<file path="src/rtl/kalman_pkg.sv">
// Shared constants and FSM encoding for the Kalman step sequencer and its
// measurement buffer.
package kalman_pkg;

  localparam int DATA_WIDTH_DEF = 32;
  localparam int VEC_WIDTH      = 3 * DATA_WIDTH_DEF;

  typedef enum logic [1:0] {
    ST_IDLE      = 2'd0,
    ST_WAIT_DONE = 2'd1,
    ST_WAIT_CLR  = 2'd2
  } seq_state_t;

endpackage

</file>
<file path="src/rtl/meas_fifo.sv">
// Synchronous measurement FIFO. A push while full is refused even when a pop
// happens on the same edge; pointers wrap naturally at the power-of-2 depth.
module meas_fifo
  import kalman_pkg::*;
#(
  parameter int WIDTH = VEC_WIDTH,
  parameter int DEPTH = 4,
  localparam int AW   = $clog2(DEPTH)
) (
  input  logic             clk,
  input  logic             rst,
  input  logic             push,
  input  logic             pop,
  input  logic [WIDTH-1:0] wdata,
  output logic [WIDTH-1:0] rdata,
  output logic             full,
  output logic             empty,
  output logic [AW:0]      count
);

  logic [WIDTH-1:0] mem [DEPTH];
  logic [AW-1:0]    wr_ptr;
  logic [AW-1:0]    rd_ptr;
  logic             do_push;
  logic             do_pop;

  assign full    = (count == (AW + 1)'(DEPTH));
  assign empty   = (count == '0);
  assign do_push = push && !full;
  assign do_pop  = pop && !empty;
  assign rdata   = mem[rd_ptr];

  always_ff @(posedge clk) begin
    if (rst) begin
      wr_ptr <= '0;
      rd_ptr <= '0;
      count  <= '0;
      for (int i = 0; i < DEPTH; i++) begin
        mem[i] <= '0;
      end
    end else begin
      if (do_push) begin
        mem[wr_ptr] <= wdata;
        wr_ptr      <= wr_ptr + 1'b1;
      end
      if (do_pop) begin
        rd_ptr <= rd_ptr + 1'b1;
      end
      case ({do_push, do_pop})
        2'b10:   count <= count + 1'b1;
        2'b01:   count <= count - 1'b1;
        default: count <= count;
      endcase
    end
  end

endmodule

</file>
<file path="src/rtl/kalman_step_sequencer.sv">
// Streams buffered 3-D measurements through kalman_fsm_3d, one start/done
// handshake per sample, and presents each estimate on a valid/ready port.
module kalman_step_sequencer
  import kalman_pkg::*;
#(
  parameter int DATA_WIDTH     = DATA_WIDTH_DEF,
  parameter int FIFO_DEPTH     = 4,
  parameter int TIMEOUT_CYCLES = 1024,
  parameter int CNT_WIDTH      = 16
) (
  input  logic                         clk,
  input  logic                         rst,
  input  logic                         meas_valid,
  output logic                         meas_ready,
  input  logic signed [DATA_WIDTH-1:0] meas_x,
  input  logic signed [DATA_WIDTH-1:0] meas_y,
  input  logic signed [DATA_WIDTH-1:0] meas_z,
  output logic                         est_valid,
  input  logic                         est_ready,
  output logic signed [DATA_WIDTH-1:0] est_x,
  output logic signed [DATA_WIDTH-1:0] est_y,
  output logic signed [DATA_WIDTH-1:0] est_z,
  output logic                         kf_start,
  input  logic                         kf_done,
  output logic signed [DATA_WIDTH-1:0] kf_z_x,
  output logic signed [DATA_WIDTH-1:0] kf_z_y,
  output logic signed [DATA_WIDTH-1:0] kf_z_z,
  input  logic signed [DATA_WIDTH-1:0] kf_x_x,
  input  logic signed [DATA_WIDTH-1:0] kf_x_y,
  input  logic signed [DATA_WIDTH-1:0] kf_x_z,
  output logic [CNT_WIDTH-1:0]         step_count,
  output logic                         timeout_err,
  output logic                         busy
);

  localparam int VW = 3 * DATA_WIDTH;
  localparam int AW = $clog2(FIFO_DEPTH);
  localparam int TW = $clog2(TIMEOUT_CYCLES);
  localparam logic [TW-1:0] PHASE_LAST = TW'(TIMEOUT_CYCLES - 1);

  seq_state_t     state;
  logic [TW-1:0]  phase_cnt;
  logic           phase_expired;
  logic [VW-1:0]  fifo_wdata;
  logic [VW-1:0]  fifo_rdata;
  logic           fifo_full;
  logic           fifo_empty;
  logic [AW:0]    fifo_count;
  logic           fifo_push;
  logic           fifo_pop;

  assign meas_ready    = !rst && !fifo_full;
  assign fifo_push     = meas_valid && meas_ready;
  assign fifo_wdata    = {meas_x, meas_y, meas_z};
  assign phase_expired = (phase_cnt == PHASE_LAST);

  // A new step only launches once the previous estimate has been taken and
  // the filter has dropped done, so estimates are never overwritten.
  assign fifo_pop = (state == ST_IDLE) && !fifo_empty && !est_valid && !kf_done;

  assign busy = (state != ST_IDLE) || (fifo_count != '0);

  meas_fifo #(
    .WIDTH (VW),
    .DEPTH (FIFO_DEPTH)
  ) u_fifo (
    .clk   (clk),
    .rst   (rst),
    .push  (fifo_push),
    .pop   (fifo_pop),
    .wdata (fifo_wdata),
    .rdata (fifo_rdata),
    .full  (fifo_full),
    .empty (fifo_empty),
    .count (fifo_count)
  );

  always_ff @(posedge clk) begin
    if (rst) begin
      state       <= ST_IDLE;
      phase_cnt   <= '0;
      kf_start    <= 1'b0;
      kf_z_x      <= '0;
      kf_z_y      <= '0;
      kf_z_z      <= '0;
      est_valid   <= 1'b0;
      est_x       <= '0;
      est_y       <= '0;
      est_z       <= '0;
      step_count  <= '0;
      timeout_err <= 1'b0;
    end else begin
      if (est_valid && est_ready) begin
        est_valid <= 1'b0;
      end
      case (state)
        ST_IDLE: begin
          if (fifo_pop) begin
            {kf_z_x, kf_z_y, kf_z_z} <= fifo_rdata;
            kf_start  <= 1'b1;
            phase_cnt <= '0;
            state     <= ST_WAIT_DONE;
          end
        end
        ST_WAIT_DONE: begin
          if (kf_done) begin
            est_x      <= kf_x_x;
            est_y      <= kf_x_y;
            est_z      <= kf_x_z;
            est_valid  <= 1'b1;
            kf_start   <= 1'b0;
            step_count <= step_count + 1'b1;
            phase_cnt  <= '0;
            state      <= ST_WAIT_CLR;
          end else if (phase_expired) begin
            // Aborted sample is dropped: no estimate and no step counted.
            timeout_err <= 1'b1;
            kf_start    <= 1'b0;
            state       <= ST_IDLE;
          end else begin
            phase_cnt <= phase_cnt + 1'b1;
          end
        end
        ST_WAIT_CLR: begin
          if (!kf_done) begin
            state <= ST_IDLE;
          end else if (phase_expired) begin
            timeout_err <= 1'b1;
            kf_start    <= 1'b0;
            state       <= ST_IDLE;
          end else begin
            phase_cnt <= phase_cnt + 1'b1;
          end
        end
        default: begin
          kf_start <= 1'b0;
          state    <= ST_IDLE;
        end
      endcase
    end
  end

endmodule
</file>
<file path="config.mk">
export PLATFORM = asap7
export DESIGN_NAME = kalman_step_sequencer
export DESIGN_NICKNAME = d
export VERILOG_FILES = /design/src/rtl/kalman_pkg.sv /design/src/rtl/meas_fifo.sv /design/src/rtl/kalman_step_sequencer.sv
export SDC_FILE = /design/constraint.sdc
export NUM_CORES = 1
export LEC_CHECK = 0
export ABC_CLOCK_PERIOD_IN_PS = 850
export BUFFER_PORTS_ARGS = -buffer_cell BUFx2_ASAP7_75t_R
export CORE_ASPECT_RATIO = 2
export CORE_MARGIN = 0.5
export CORE_UTILIZATION = 44
export CORNER = TC
export DETAILED_ROUTE_END_ITERATION = 6
export PLACE_DENSITY = 0.65
export SETUP_SLACK_MARGIN = 15.0
export SLEW_MARGIN = 20
export SYNTH_ARGS = -nofsm -noshare
export SYNTH_HDL_FRONTEND = slang
export SYNTH_HIERARCHICAL = 1
export SYNTH_MINIMUM_KEEP_SIZE = 0
export SYNTH_SLANG_ARGS = --single-unit
</file>
<file path="constraint.sdc">
# times in ps, capacitances in fF
create_clock -name clk -period 850 [get_ports clk]
set_input_delay 85 -clock clk [delete_from_list [all_inputs] [get_ports clk]]
set_output_delay 85 -clock clk [all_outputs]
set_load 5 [all_outputs]
</file>
==> results_dict.tcl, run 1 <==
set metrics [dict create \
    io-pin-count 410 \
    fmax_ghz 1.67 \
    post_cts_hold_buffer_count 0 \
    p_total_mw 1.93 \
    dp_hpwl_um 5950 \
    dp_cells 3774 \
    drv_slew 0 \
    detailedPlace.worstSlack_ps 237 \
    numCtsBuffers 30 \
    beginning_of_the_worst_register_to_register_path "u_fifo/count[1]$_SDFFE_PP0P_" \
    finalWorstPathRequiredPeriod_ps 598 \
    postSynthNetCount 3516 \
    r2r_end "u_fifo/mem[2][52]$_SDFFCE_PN0P_" \
    drt_wl_total_um 10100 \
    outcome "finished, final reports clean" \
    setup_crit_start_kind "flop" \
    dr.pass1.iters 4 \
    drcViolationCount 0 \
    share_of_the_yosys_chip_area_belonging_to_registers 0.428 \
    min_period_over_period 0.704 \
    worst_hold_path.endpoint "state[1]$_SDFFE_PP0P_" \
    setup-violations-final 0 \
    synthDistinctLibCells 35 \
    cts_resized 0 \
    yosys.area.top_type "DFFHQNx1_ASAP7_75t_R" \
    die_w_um 22.8 \
    ff_latch_area_um2 180 \
    worst_ep_required_time_ps 930 \
    synth-warning-count 33 \
    peakVddDrop_mv 3.51 \
    grt_use_total 0.114 \
    grt_pass1_wl_um 15100 \
    synth_area_leaders "DFFHQNx1_ASAP7_75t_R (43%), OA211x2_ASAP7_75t_R (14%), AO21x1_ASAP7_75t_R (8.2%)" \
    clk-insertion-delay-late_ps 91 \
    rows 161 \
    cts_max_level 1 \
    hold_path.class "in2reg" \
    placedInstanceArea_um2 439 \
    hold_path_depth 2 \
    worst_r2r_path_depth 10 \
    endpoint_kind_of_the_worst_setup_timing_path "flop" \
    reg2reg_setup_slack_ps 252 \
    drt-vias-per-instance 7.68 \
    layout.filler_cells 4798 \
    timing.final.ws_setup_ps 252 \
    setup-tns-final_ps 0 \
    fp.dieH_um 44.7 \
    cap_viol_max_count 0 \
    floorplan.die_area_mm2 0.00102 \
    finalNetCount 3691 \
    multi_input_area_um2 198 \
    holdWs_ps 25.4 \
    fp.coreArea_um2 946 \
    mappedNetlistArea_um2 420 \
    grt_overflow 0 \
    static-leakage-power_nw 475 \
    dr.first_iter.drc_count 743 \
    cts_buffer_depth 3 \
    timing_worst_setup_path_type "reg2reg" \
    yosys_register_bits 616 \
    timing_hold_violations_final 0 \
    clock_skew_ps 9.23 \
    grt_setup_unrepaired "false" \
    path_max_fanout 66 \
    layout-area-overhead-vs-synth_pct 9.45 \
    number_of_sinks_driven_by_the_clock_tree 616 \
    antennaDiodeCount 0 \
    final_standard_cell_utilization_of_the_core 0.486 \
    design_area_um2 460 \
    final-instance-count-excl-fill 3838 \
    timing.max_slew.rel_slack 0.224 \
    post_route_cells_drive_above_1_share 0.406 \
    critical_path_arrival_ps 679 \
    drt.antenna.violating_nets 0 \
    syn_inst 3319 \
    gp_congestion 0.535 \
    buffers_added_on_ports 409 \
    syn_avg_cell_area_um2 0.127 \
    clkSlewWorstSetupHoldPaths_ps 18 \
    cts_tree "built" \
    area_share_of_the_largest_cell_type_after_synthesis 0.428 \
    first_global_vias 26600 \
    postCtsSetupBuffers 0 \
    holdCritStartpoint "kf_done" \
    tightest_slew_ps 248 \
    p_per_area_mw_per_mm2 4190 \
    wl_per_instance_um 2.62 \
    initial_core_util 0.444 \
    routed-via-count 29500 \
    clockRootBuffer "BUFx16f_ASAP7_75t_R" \
    grt_max_degree 183 \
]
cell families (layout without fill, tap and decap cells):
logic type / count (synthesis) / after routing / share of synthesized area
AOI/OAI and AO/OA: 1009 / 1009 / 0.250
and+or+nand+nor: 962 / 962 / 0.218
buffers and inverters: 724 / 921 / 0.101
xor gates and xnor gates: 8 / 8 / 0.00309
DFF: 616 / 616 / 0.428
cells in the final DEF, fill, tap and decap left out, types with 5 or more instances in the layout:
master / n
DFFHQNx1_ASAP7_75t_R: 613
NOR3x1_ASAP7_75t_R: 97
AO21x1_ASAP7_75t_R: 392
OR2x2_ASAP7_75t_R: 200
AND2x2_ASAP7_75t_R: 108
OA211x2_ASAP7_75t_R: 488
BUFx16f_ASAP7_75t_R: 7
INVx4_ASAP7_75t_R: 5
OA21x2_ASAP7_75t_R: 100
BUFx2_ASAP7_75t_R: 416
OR3x1_ASAP7_75t_R: 117
BUFx24_ASAP7_75t_R: 37
NOR2x1_ASAP7_75t_R: 104
OR4x1_ASAP7_75t_R: 8
BUFx3_ASAP7_75t_R: 17
AND3x1_ASAP7_75t_R: 119
XNOR2x2_ASAP7_75t_R: 5
BUFx6f_ASAP7_75t_R: 8
BUFx10_ASAP7_75t_R: 6
BUFx4f_ASAP7_75t_R: 5
INVx3_ASAP7_75t_R: 5
AOI21x1_ASAP7_75t_R: 10
INVx1_ASAP7_75t_R: 411
NAND2x1_ASAP7_75t_R: 200
OAI21x1_ASAP7_75t_R: 14
per-layer routing:
metal  share of wire  wire length [um]  vias up  GRT usage
M7                 0                 0        -          0
M6                 0                 0        0          0
M5             0.025               254        4     0.0219
M4             0.082               828      169     0.0226
M3              0.51              5140     1434      0.249
M2              0.38              3840    16400      0.257
M1                 -                 -    11500          -
cell usage after synthesis (all sizes together):
library cell  number
BUF              304
AO31               1
OR3              119
NAND2            201
AND2             108
AOI21             10
OA22               1
OR4                9
AOI211             1
AO32               1
XOR2               2
INV              420
AND3             121
OA211            488
OA31               1
XNOR2              6
OR2              200
OA21             100
OR5                2
OAI21             14
NOR2             105
DFFHQN           616
AO21             392
NOR3              97
where the power goes:
group | switching, mW | internal, mW
Clock | 0.297 | 0.436
Sequential | 0.0176 | 0.914
Combinational | 0.148 | 0.112
worst max-delay path, stage by stage (launching register included):
cell and delay, ps:
DFFHQNx1_ASAP7_75t_R 84, INVx4_ASAP7_75t_R 17, OR3x2_ASAP7_75t_R 44, INVx4_ASAP7_75t_R 29
NOR2x1_ASAP7_75t_R 20, AND2x2_ASAP7_75t_R 40, NAND2x1_ASAP7_75t_R 17, AO31x2_ASAP7_75t_R 121
NOR2x1_ASAP7_75t_R 39, BUFx3_ASAP7_75t_R 68, AO21x1_ASAP7_75t_R 49
state kept, by name (all words and copies together) (netlist names), named ones only:
name           flops
phase_cnt         10
kf_start           1
est_valid          1
timeout_err        1
u_fifo/count       3
est_z             32
state              2
kf_z_z            32
u_fifo/mem       384
est_x             32
est_y             32
kf_z_x            32
u_fifo/rd_ptr      2
step_count        16
kf_z_y            32
u_fifo/wr_ptr      2
worst max path at each step:
stage	to	startpoint	cells after the start	slack, ps
final	u_fifo/mem[2][52]$_SDFFCE_PN0P_	u_fifo/count[1]$_SDFFE_PP0P_	10	252
after global routing	u_fifo/mem[2][66]$_SDFFCE_PN0P_	u_fifo/count[1]$_SDFFE_PP0P_	10	236
after CTS	u_fifo/mem[3][47]$_DFFE_PP_	u_fifo/count[1]$_SDFFE_PP0P_	10	238
after detailed placement	u_fifo/mem[3][65]$_DFFE_PP_	rst	8	237
after global placement	u_fifo/mem[3][65]$_DFFE_PP_	rst	8	240
after floorplan	u_fifo/mem[2][56]$_SDFFCE_PN0P_	u_fifo/count[1]$_SDFFE_PP0P_	14	417
area by class of cell:
class	instances	area share
flip-flops and latches	616	0.391
clock inverters	3	0.000476
repair buffers	447	0.0803
well taps	322	0.0204
inverters	420	0.0406
multi-input cells	1979	0.431
clock buffers	51	0.0364
Power figures use the tool's default switching activity.
==> inputs of run 2 (changes only) <==
--- a/config.mk
+++ b/config.mk
@@ -5,14 +5,14 @@
 export SDC_FILE = /design/constraint.sdc
 export NUM_CORES = 1
 export LEC_CHECK = 0
-export ABC_CLOCK_PERIOD_IN_PS = 850
+export ABC_CLOCK_PERIOD_IN_PS = 490
 export BUFFER_PORTS_ARGS = -buffer_cell BUFx2_ASAP7_75t_R
 export CORE_ASPECT_RATIO = 2
 export CORE_MARGIN = 0.5
 export CORE_UTILIZATION = 44
 export CORNER = TC
 export DETAILED_ROUTE_END_ITERATION = 6
-export PLACE_DENSITY = 0.65
+export PLACE_DENSITY = 0.67
 export SETUP_SLACK_MARGIN = 15.0
 export SLEW_MARGIN = 20
 export SYNTH_ARGS = -nofsm -noshare
==> constraint.sdc (replaced) <==
# times in ps, capacitances in fF
create_clock -name clk -period 490 [get_ports clk]
set_input_delay 49 -clock clk [delete_from_list [all_inputs] [get_ports clk]]
set_output_delay 49 -clock clk [all_outputs]
set_load 5 [all_outputs]
==> results_dict.tcl, run 2 (synthesis results as in run 1) <==
set metrics [dict create \
    route.m3.wl_um 5180 \
    fp.coreArea_um2 946 \
    max_reg_flops 384 \
    clock_skew_ps 9.61 \
    drv_slew 0 \
    grt_overflow 0 \
    dp_hpwl_um 6050 \
    floorplan.die_area_mm2 0.00102 \
    endpoint_kind_of_the_worst_setup_timing_path "flop" \
    grt_setup_unrepaired "false" \
    grt_use_total 0.114 \
    setup-tns-final_ps 0 \
    layout-area-overhead-vs-synth_pct 10.6 \
    wl_per_instance_um 2.54 \
    dr.pass1.iters 6 \
    first_global_vias 27100 \
    static-leakage-power_nw 478 \
    drt_wl_total_um 9990 \
    io-pin-count 410 \
    timing_worst_setup_path_type "reg2reg" \
    regMostFlops "u_fifo/mem" \
    most_common_cell_after_layout_fill_and_taps_aside "DFFHQNx1_ASAP7_75t_R" \
    drt-vias-per-instance 7.64 \
    cts_resized 0 \
    timing_hold_violations_final 0 \
    setup-violations-final 0 \
    layout_common_cells "DFFHQNx1_ASAP7_75t_R (613), BUFx2_ASAP7_75t_R (512), OA211x2_ASAP7_75t_R (488), INVx1_ASAP7_75t_R (411), AO21x1_ASAP7_75t_R (392)" \
    p_per_area_mw_per_mm2 7010 \
    antennaDiodeCount 0 \
    cap_viol_max_count 0 \
    cts_max_level 1 \
    number_of_sinks_driven_by_the_clock_tree 616 \
    initial_core_util 0.444 \
    final_standard_cell_utilization_of_the_core 0.491 \
    drt.antenna.violating_nets 0 \
    setup_crit_start_kind "flop" \
    grt_pass1_wl_um 15100 \
    timing.max_slew.rel_slack 0.209 \
    clk-insertion-delay-late_ps 87 \
    fp.dieH_um 44.7 \
    finalNetCount 3796 \
    wl_m2_um 3730 \
    rows 161 \
    drcViolationCount 0 \
    finalWorstPathRequiredPeriod_ps 440 \
    peakVddDrop_mv 6.74 \
    buffers_added_on_ports 409 \
    route.m4.wl_um 842 \
    outcome "finished, final reports clean" \
    cts_buffer_depth 3 \
    tightest_slew_ps 253 \
    clockRootBuffer "BUFx16f_ASAP7_75t_R" \
    cts_tree "built" \
    path_max_fanout 106 \
    reg2reg_setup_slack_ps 50 \
    critical_path_arrival_ps 517 \
    post_route_cells_drive_above_1_share 0.422 \
    die_w_um 22.8 \
    grt_max_degree 107 \
    fmax_ghz 2.27 \
    numCtsBuffers 29 \
    min_period_over_period 0.898 \
    worst_ep_required_time_ps 567 \
    postCtsSetupBuffers 0 \
    clkSlewWorstSetupHoldPaths_ps 22 \
    gp_congestion 0.537 \
    hold_path.class "in2reg" \
    routed-via-count 30100 \
    dr.first_iter.drc_count 633 \
]
[run 2: path summary, 6_finish.rpt]
check / startpoint / end / depth (start not counted)
setup / recovery: u_fifo/count[0]$_SDFFE_PP0P_ / u_fifo/mem[0][40]$_SDFFCE_PN0P_ / 10
hold reg to reg: phase_cnt[9]$_SDFFE_PP0P_ / phase_cnt[9]$_SDFFE_PP0P_ / 1
hold / removal: meas_y[7] / u_fifo/mem[0][39]$_SDFFCE_PN0P_ / 3
setup reg to reg: u_fifo/count[0]$_SDFFE_PP0P_ / u_fifo/mem[0][40]$_SDFFCE_PN0P_ / 10
[run 2: final cells by class]
cell class / count / area (um2)
fillers: 4762 / 481
well taps: 322 / 9.39
clock buffers: 46 / 14.7
inverters: 420 / 18.7
multi-input cells: 1979 / 198
clock inverters: 4 / 0.423
flip-flops and latches: 616 / 180
repair buffers: 553 / 43.8
[run 2: repair_timing]
action                     CTS  global route
hold buffers                98             0
setup endpoints to repair    0             0
hold endpoints to repair   201             0
[run 2: stage by stage]
| step | std cells | hold slack (ps) | cell area, um2 | total power [mW] | worst slack [ps] |
|---|---|---|---|---|---|
| finish | 3940 | 5.75 | 465 | 3.26 | 50.1 |
| global route | 3940 | 0.138 | 465 | 3.32 | 40.3 |
| CTS | 3939 | 0.280 | 464 | 3.27 | 70.9 |
| detailed placement | 3791 | 57.1 | 442 | 2.12 | 77.4 |
| global placement | 3791 | 55.8 | 442 | 2.12 | 76.9 |
| floorplan | 3319 | 50.9 | 420 | 2.02 | 57.2 |
[run 2: critical path: stages (launching register included)]
cell	delay, ps
DFFHQNx1_ASAP7_75t_R	82
INVx4_ASAP7_75t_R	18
OR3x2_ASAP7_75t_R	30
INVx4_ASAP7_75t_R	10
NOR2x1_ASAP7_75t_R	12
AND2x2_ASAP7_75t_R	36
AND3x1_ASAP7_75t_R	28
OA31x2_ASAP7_75t_R	42
BUFx24_ASAP7_75t_R	37
NOR3x1_ASAP7_75t_R	45
AO21x1_ASAP7_75t_R	29
[run 2: metal layers]
layer	track usage	vias up
M1	-	11700
M2	0.258	16600
M3	0.251	1652
M4	0.0191	172
M5	0.0208	2
M6	0	0
M7	0	-
[run 2: where the power goes]
| part | leakage [nW] | internal [mW] | total [mW] | switching, mW |
|---|---|---|---|---|
| combinational | 318 | 0.205 | 0.468 | 0.263 |
| sequential | 136 | 1.58 | 1.61 | 0.0295 |
| clock | 23.8 | 0.664 | 1.17 | 0.510 |
==> inputs of run 3 (changes only) <==
--- a/config.mk
+++ b/config.mk
@@ -9,10 +9,11 @@
 export BUFFER_PORTS_ARGS = -buffer_cell BUFx2_ASAP7_75t_R
 export CORE_ASPECT_RATIO = 2
 export CORE_MARGIN = 0.5
-export CORE_UTILIZATION = 44
+export CORE_UTILIZATION = 53
 export CORNER = TC
 export DETAILED_ROUTE_END_ITERATION = 6
-export PLACE_DENSITY = 0.67
+export MAX_ROUTING_LAYER = M5
+export PLACE_DENSITY = 0.78
 export SETUP_SLACK_MARGIN = 15.0
 export SLEW_MARGIN = 20
 export SYNTH_ARGS = -nofsm -noshare
==> results_dict.tcl, run 3 (synthesis results as in run 1) <==
set metrics [dict create \
    post_route_cells_drive_above_1_share 0.446 \
    numCtsBuffers 29 \
    grt_pass1_wl_um 14200 \
    tightest_slew_ps 233 \
    antennaDiodeCount 0 \
    netSwitchingPower_mw 0.813 \
    most_common_cell_after_layout_fill_and_taps_aside "BUFx2_ASAP7_75t_R" \
    grt_setup_unrepaired "false" \
    holdWs_ps 5.89 \
    hold_path.class "in2reg" \
    finalWorstPathRequiredPeriod_ps 462 \
    setup-violations-final 0 \
    timing_hold_violations_final 0 \
    drt-vias-per-instance 7.57 \
    p_total_mw 3.12 \
    cts_buffer_depth 3 \
    number_of_sinks_driven_by_the_clock_tree 616 \
    startpoint "u_fifo/count[1]$_SDFFE_PP0P_" \
    cts_resized 0 \
    grt_max_degree 108 \
    cts_tree "built" \
    path_max_fanout 84 \
    clk-insertion-delay-late_ps 104 \
    timing_worst_setup_path_type "reg2reg" \
    postCtsSetupBuffers 0 \
    max_reg_flops 384 \
    buffers_added_on_ports 409 \
    endpoint_kind_of_the_worst_setup_timing_path "flop" \
    beginning_of_the_worst_register_to_register_path "u_fifo/count[1]$_SDFFE_PP0P_" \
    die_w_um 20.9 \
    worst_ep_required_time_ps 581 \
    peakVddDrop_mv 3.37 \
    cap_viol_max_count 0 \
    gp_congestion 0.586 \
    setup-tns-final_ps 0 \
    power_report.internal_total_mw 2.31 \
    routed-via-count 30800 \
    io-pin-count 410 \
    clock_skew_ps 11.3 \
    power.share.switching 0.261 \
    finalNetCount 3946 \
    regMostFlops "u_fifo/mem" \
    dr.first_iter.drc_count 725 \
    fmax_ghz 2.17 \
    clockRootBuffer "BUFx8_ASAP7_75t_R" \
    initial_core_util 0.534 \
    fp.coreArea_um2 787 \
    seqPwrFrac 0.516 \
    cts_max_level 1 \
    final_standard_cell_utilization_of_the_core 0.600 \
    p_per_area_mw_per_mm2 6610 \
    drt_wl_total_um 9190 \
    grt_overflow 0 \
    critical_path_arrival_ps 552 \
    drt.antenna.violating_nets 0 \
    layout.filler_cells 3848 \
    drcViolationCount 0 \
    drv_slew 0 \
    holdCritStartpoint "meas_y[16]" \
    clock_power_frac 0.328 \
    dp_hpwl_um 5340 \
    floorplan.die_area_um2 853 \
    grt_use_total 0.163 \
    rows 147 \
    setup_crit_start_kind "flop" \
    fp.dieH_um 40.8 \
    min_period_over_period 0.942 \
    clkSlewWorstSetupHoldPaths_ps 21 \
    post_cts_hold_buffer_count 246 \
    timing.max_slew.rel_slack 0.272 \
    outcome "finished, final reports clean" \
    dr.pass1.iters 4 \
    wl_per_instance_um 2.26 \
    layout-area-overhead-vs-synth_pct 12.3 \
    layout_common_cells "BUFx2_ASAP7_75t_R (663), DFFHQNx1_ASAP7_75t_R (613), OA211x2_ASAP7_75t_R (488), INVx1_ASAP7_75t_R (411), AO21x1_ASAP7_75t_R (392)" \
    static-leakage-power_nw 481 \
    first_global_vias 28100 \
    share_comb_of_total_power 0.155 \
]
==> run 3: critical path, stage by stage, from the launching register on <==
cell and delay, ps:
DFFHQNx1_ASAP7_75t_R 83, INVx4_ASAP7_75t_R 19, OR3x2_ASAP7_75t_R 27, INVx4_ASAP7_75t_R 25, NOR2x1_ASAP7_75t_R 20, AND2x2_ASAP7_75t_R 37
AND3x1_ASAP7_75t_R 30, OA31x2_ASAP7_75t_R 36, BUFx6f_ASAP7_75t_R 63, NOR3x1_ASAP7_75t_R 44, AO21x1_ASAP7_75t_R 30
==> run 3: area by class of cell <==
type / count / area [um2] / share of cell area
multi-input cells: 1979 / 198 / 0.420
flip-flops and latches: 616 / 180 / 0.381
repair buffers: 703 / 53.6 / 0.114
inverters: 420 / 18.7 / 0.0396
clock buffers: 42 / 11.5 / 0.0244
well taps: 294 / 8.57 / 0.0182
clock inverters: 11 / 1.66 / 0.00352
==> run 3: per-stage QoR <==
stage	setup WS, ps	area [um2]	instances
after global placement	61.4	440	3759
after CTS	45.8	471	4058
after detailed placement	55.6	440	3759
after floorplan	57.2	420	3319
final	28.3	472	4065
after global routing	28.0	472	4065
==> run 3: worst paths after layout <==
kind                                     endpoint  slack (ps)  cells past startpoint
hold / removal    u_fifo/mem[2][48]$_SDFFCE_PN0P_           6                      4
hold reg to reg       step_count[10]$_SDFFE_PP0P_          56                      1
setup / recovery   u_fifo/mem[0][3]$_SDFFCE_PN0P_          28                     10
setup reg to reg   u_fifo/mem[0][3]$_SDFFCE_PN0P_          28                     10
==> run 3: per-layer routing <==
layer | routed length (um) | vias up | track usage | share of wire
M1 | - | 12000 | - | -
M2 | 3550 | 16500 | 0.313 | 0.39
M3 | 4460 | 2023 | 0.256 | 0.49
M4 | 983 | 231 | 0.0197 | 0.11
M5 | 200 | 0 | 0.0202 | 0.022
M6 | 0 | 0 | - | 0
M7 | 0 | - | - | 0
==> run 3: power by group through the flow <==
stage / combinational, mW / sequential, mW / clock [mW]
after global routing: 0.503 / 1.61 / 1.07
after CTS: 0.481 / 1.61 / 1.03
final: 0.484 / 1.61 / 1.02
after detailed placement: 0.445 / 1.67 / 0
after floorplan: 0.350 / 1.67 / 0
after global placement: 0.443 / 1.67 / 0
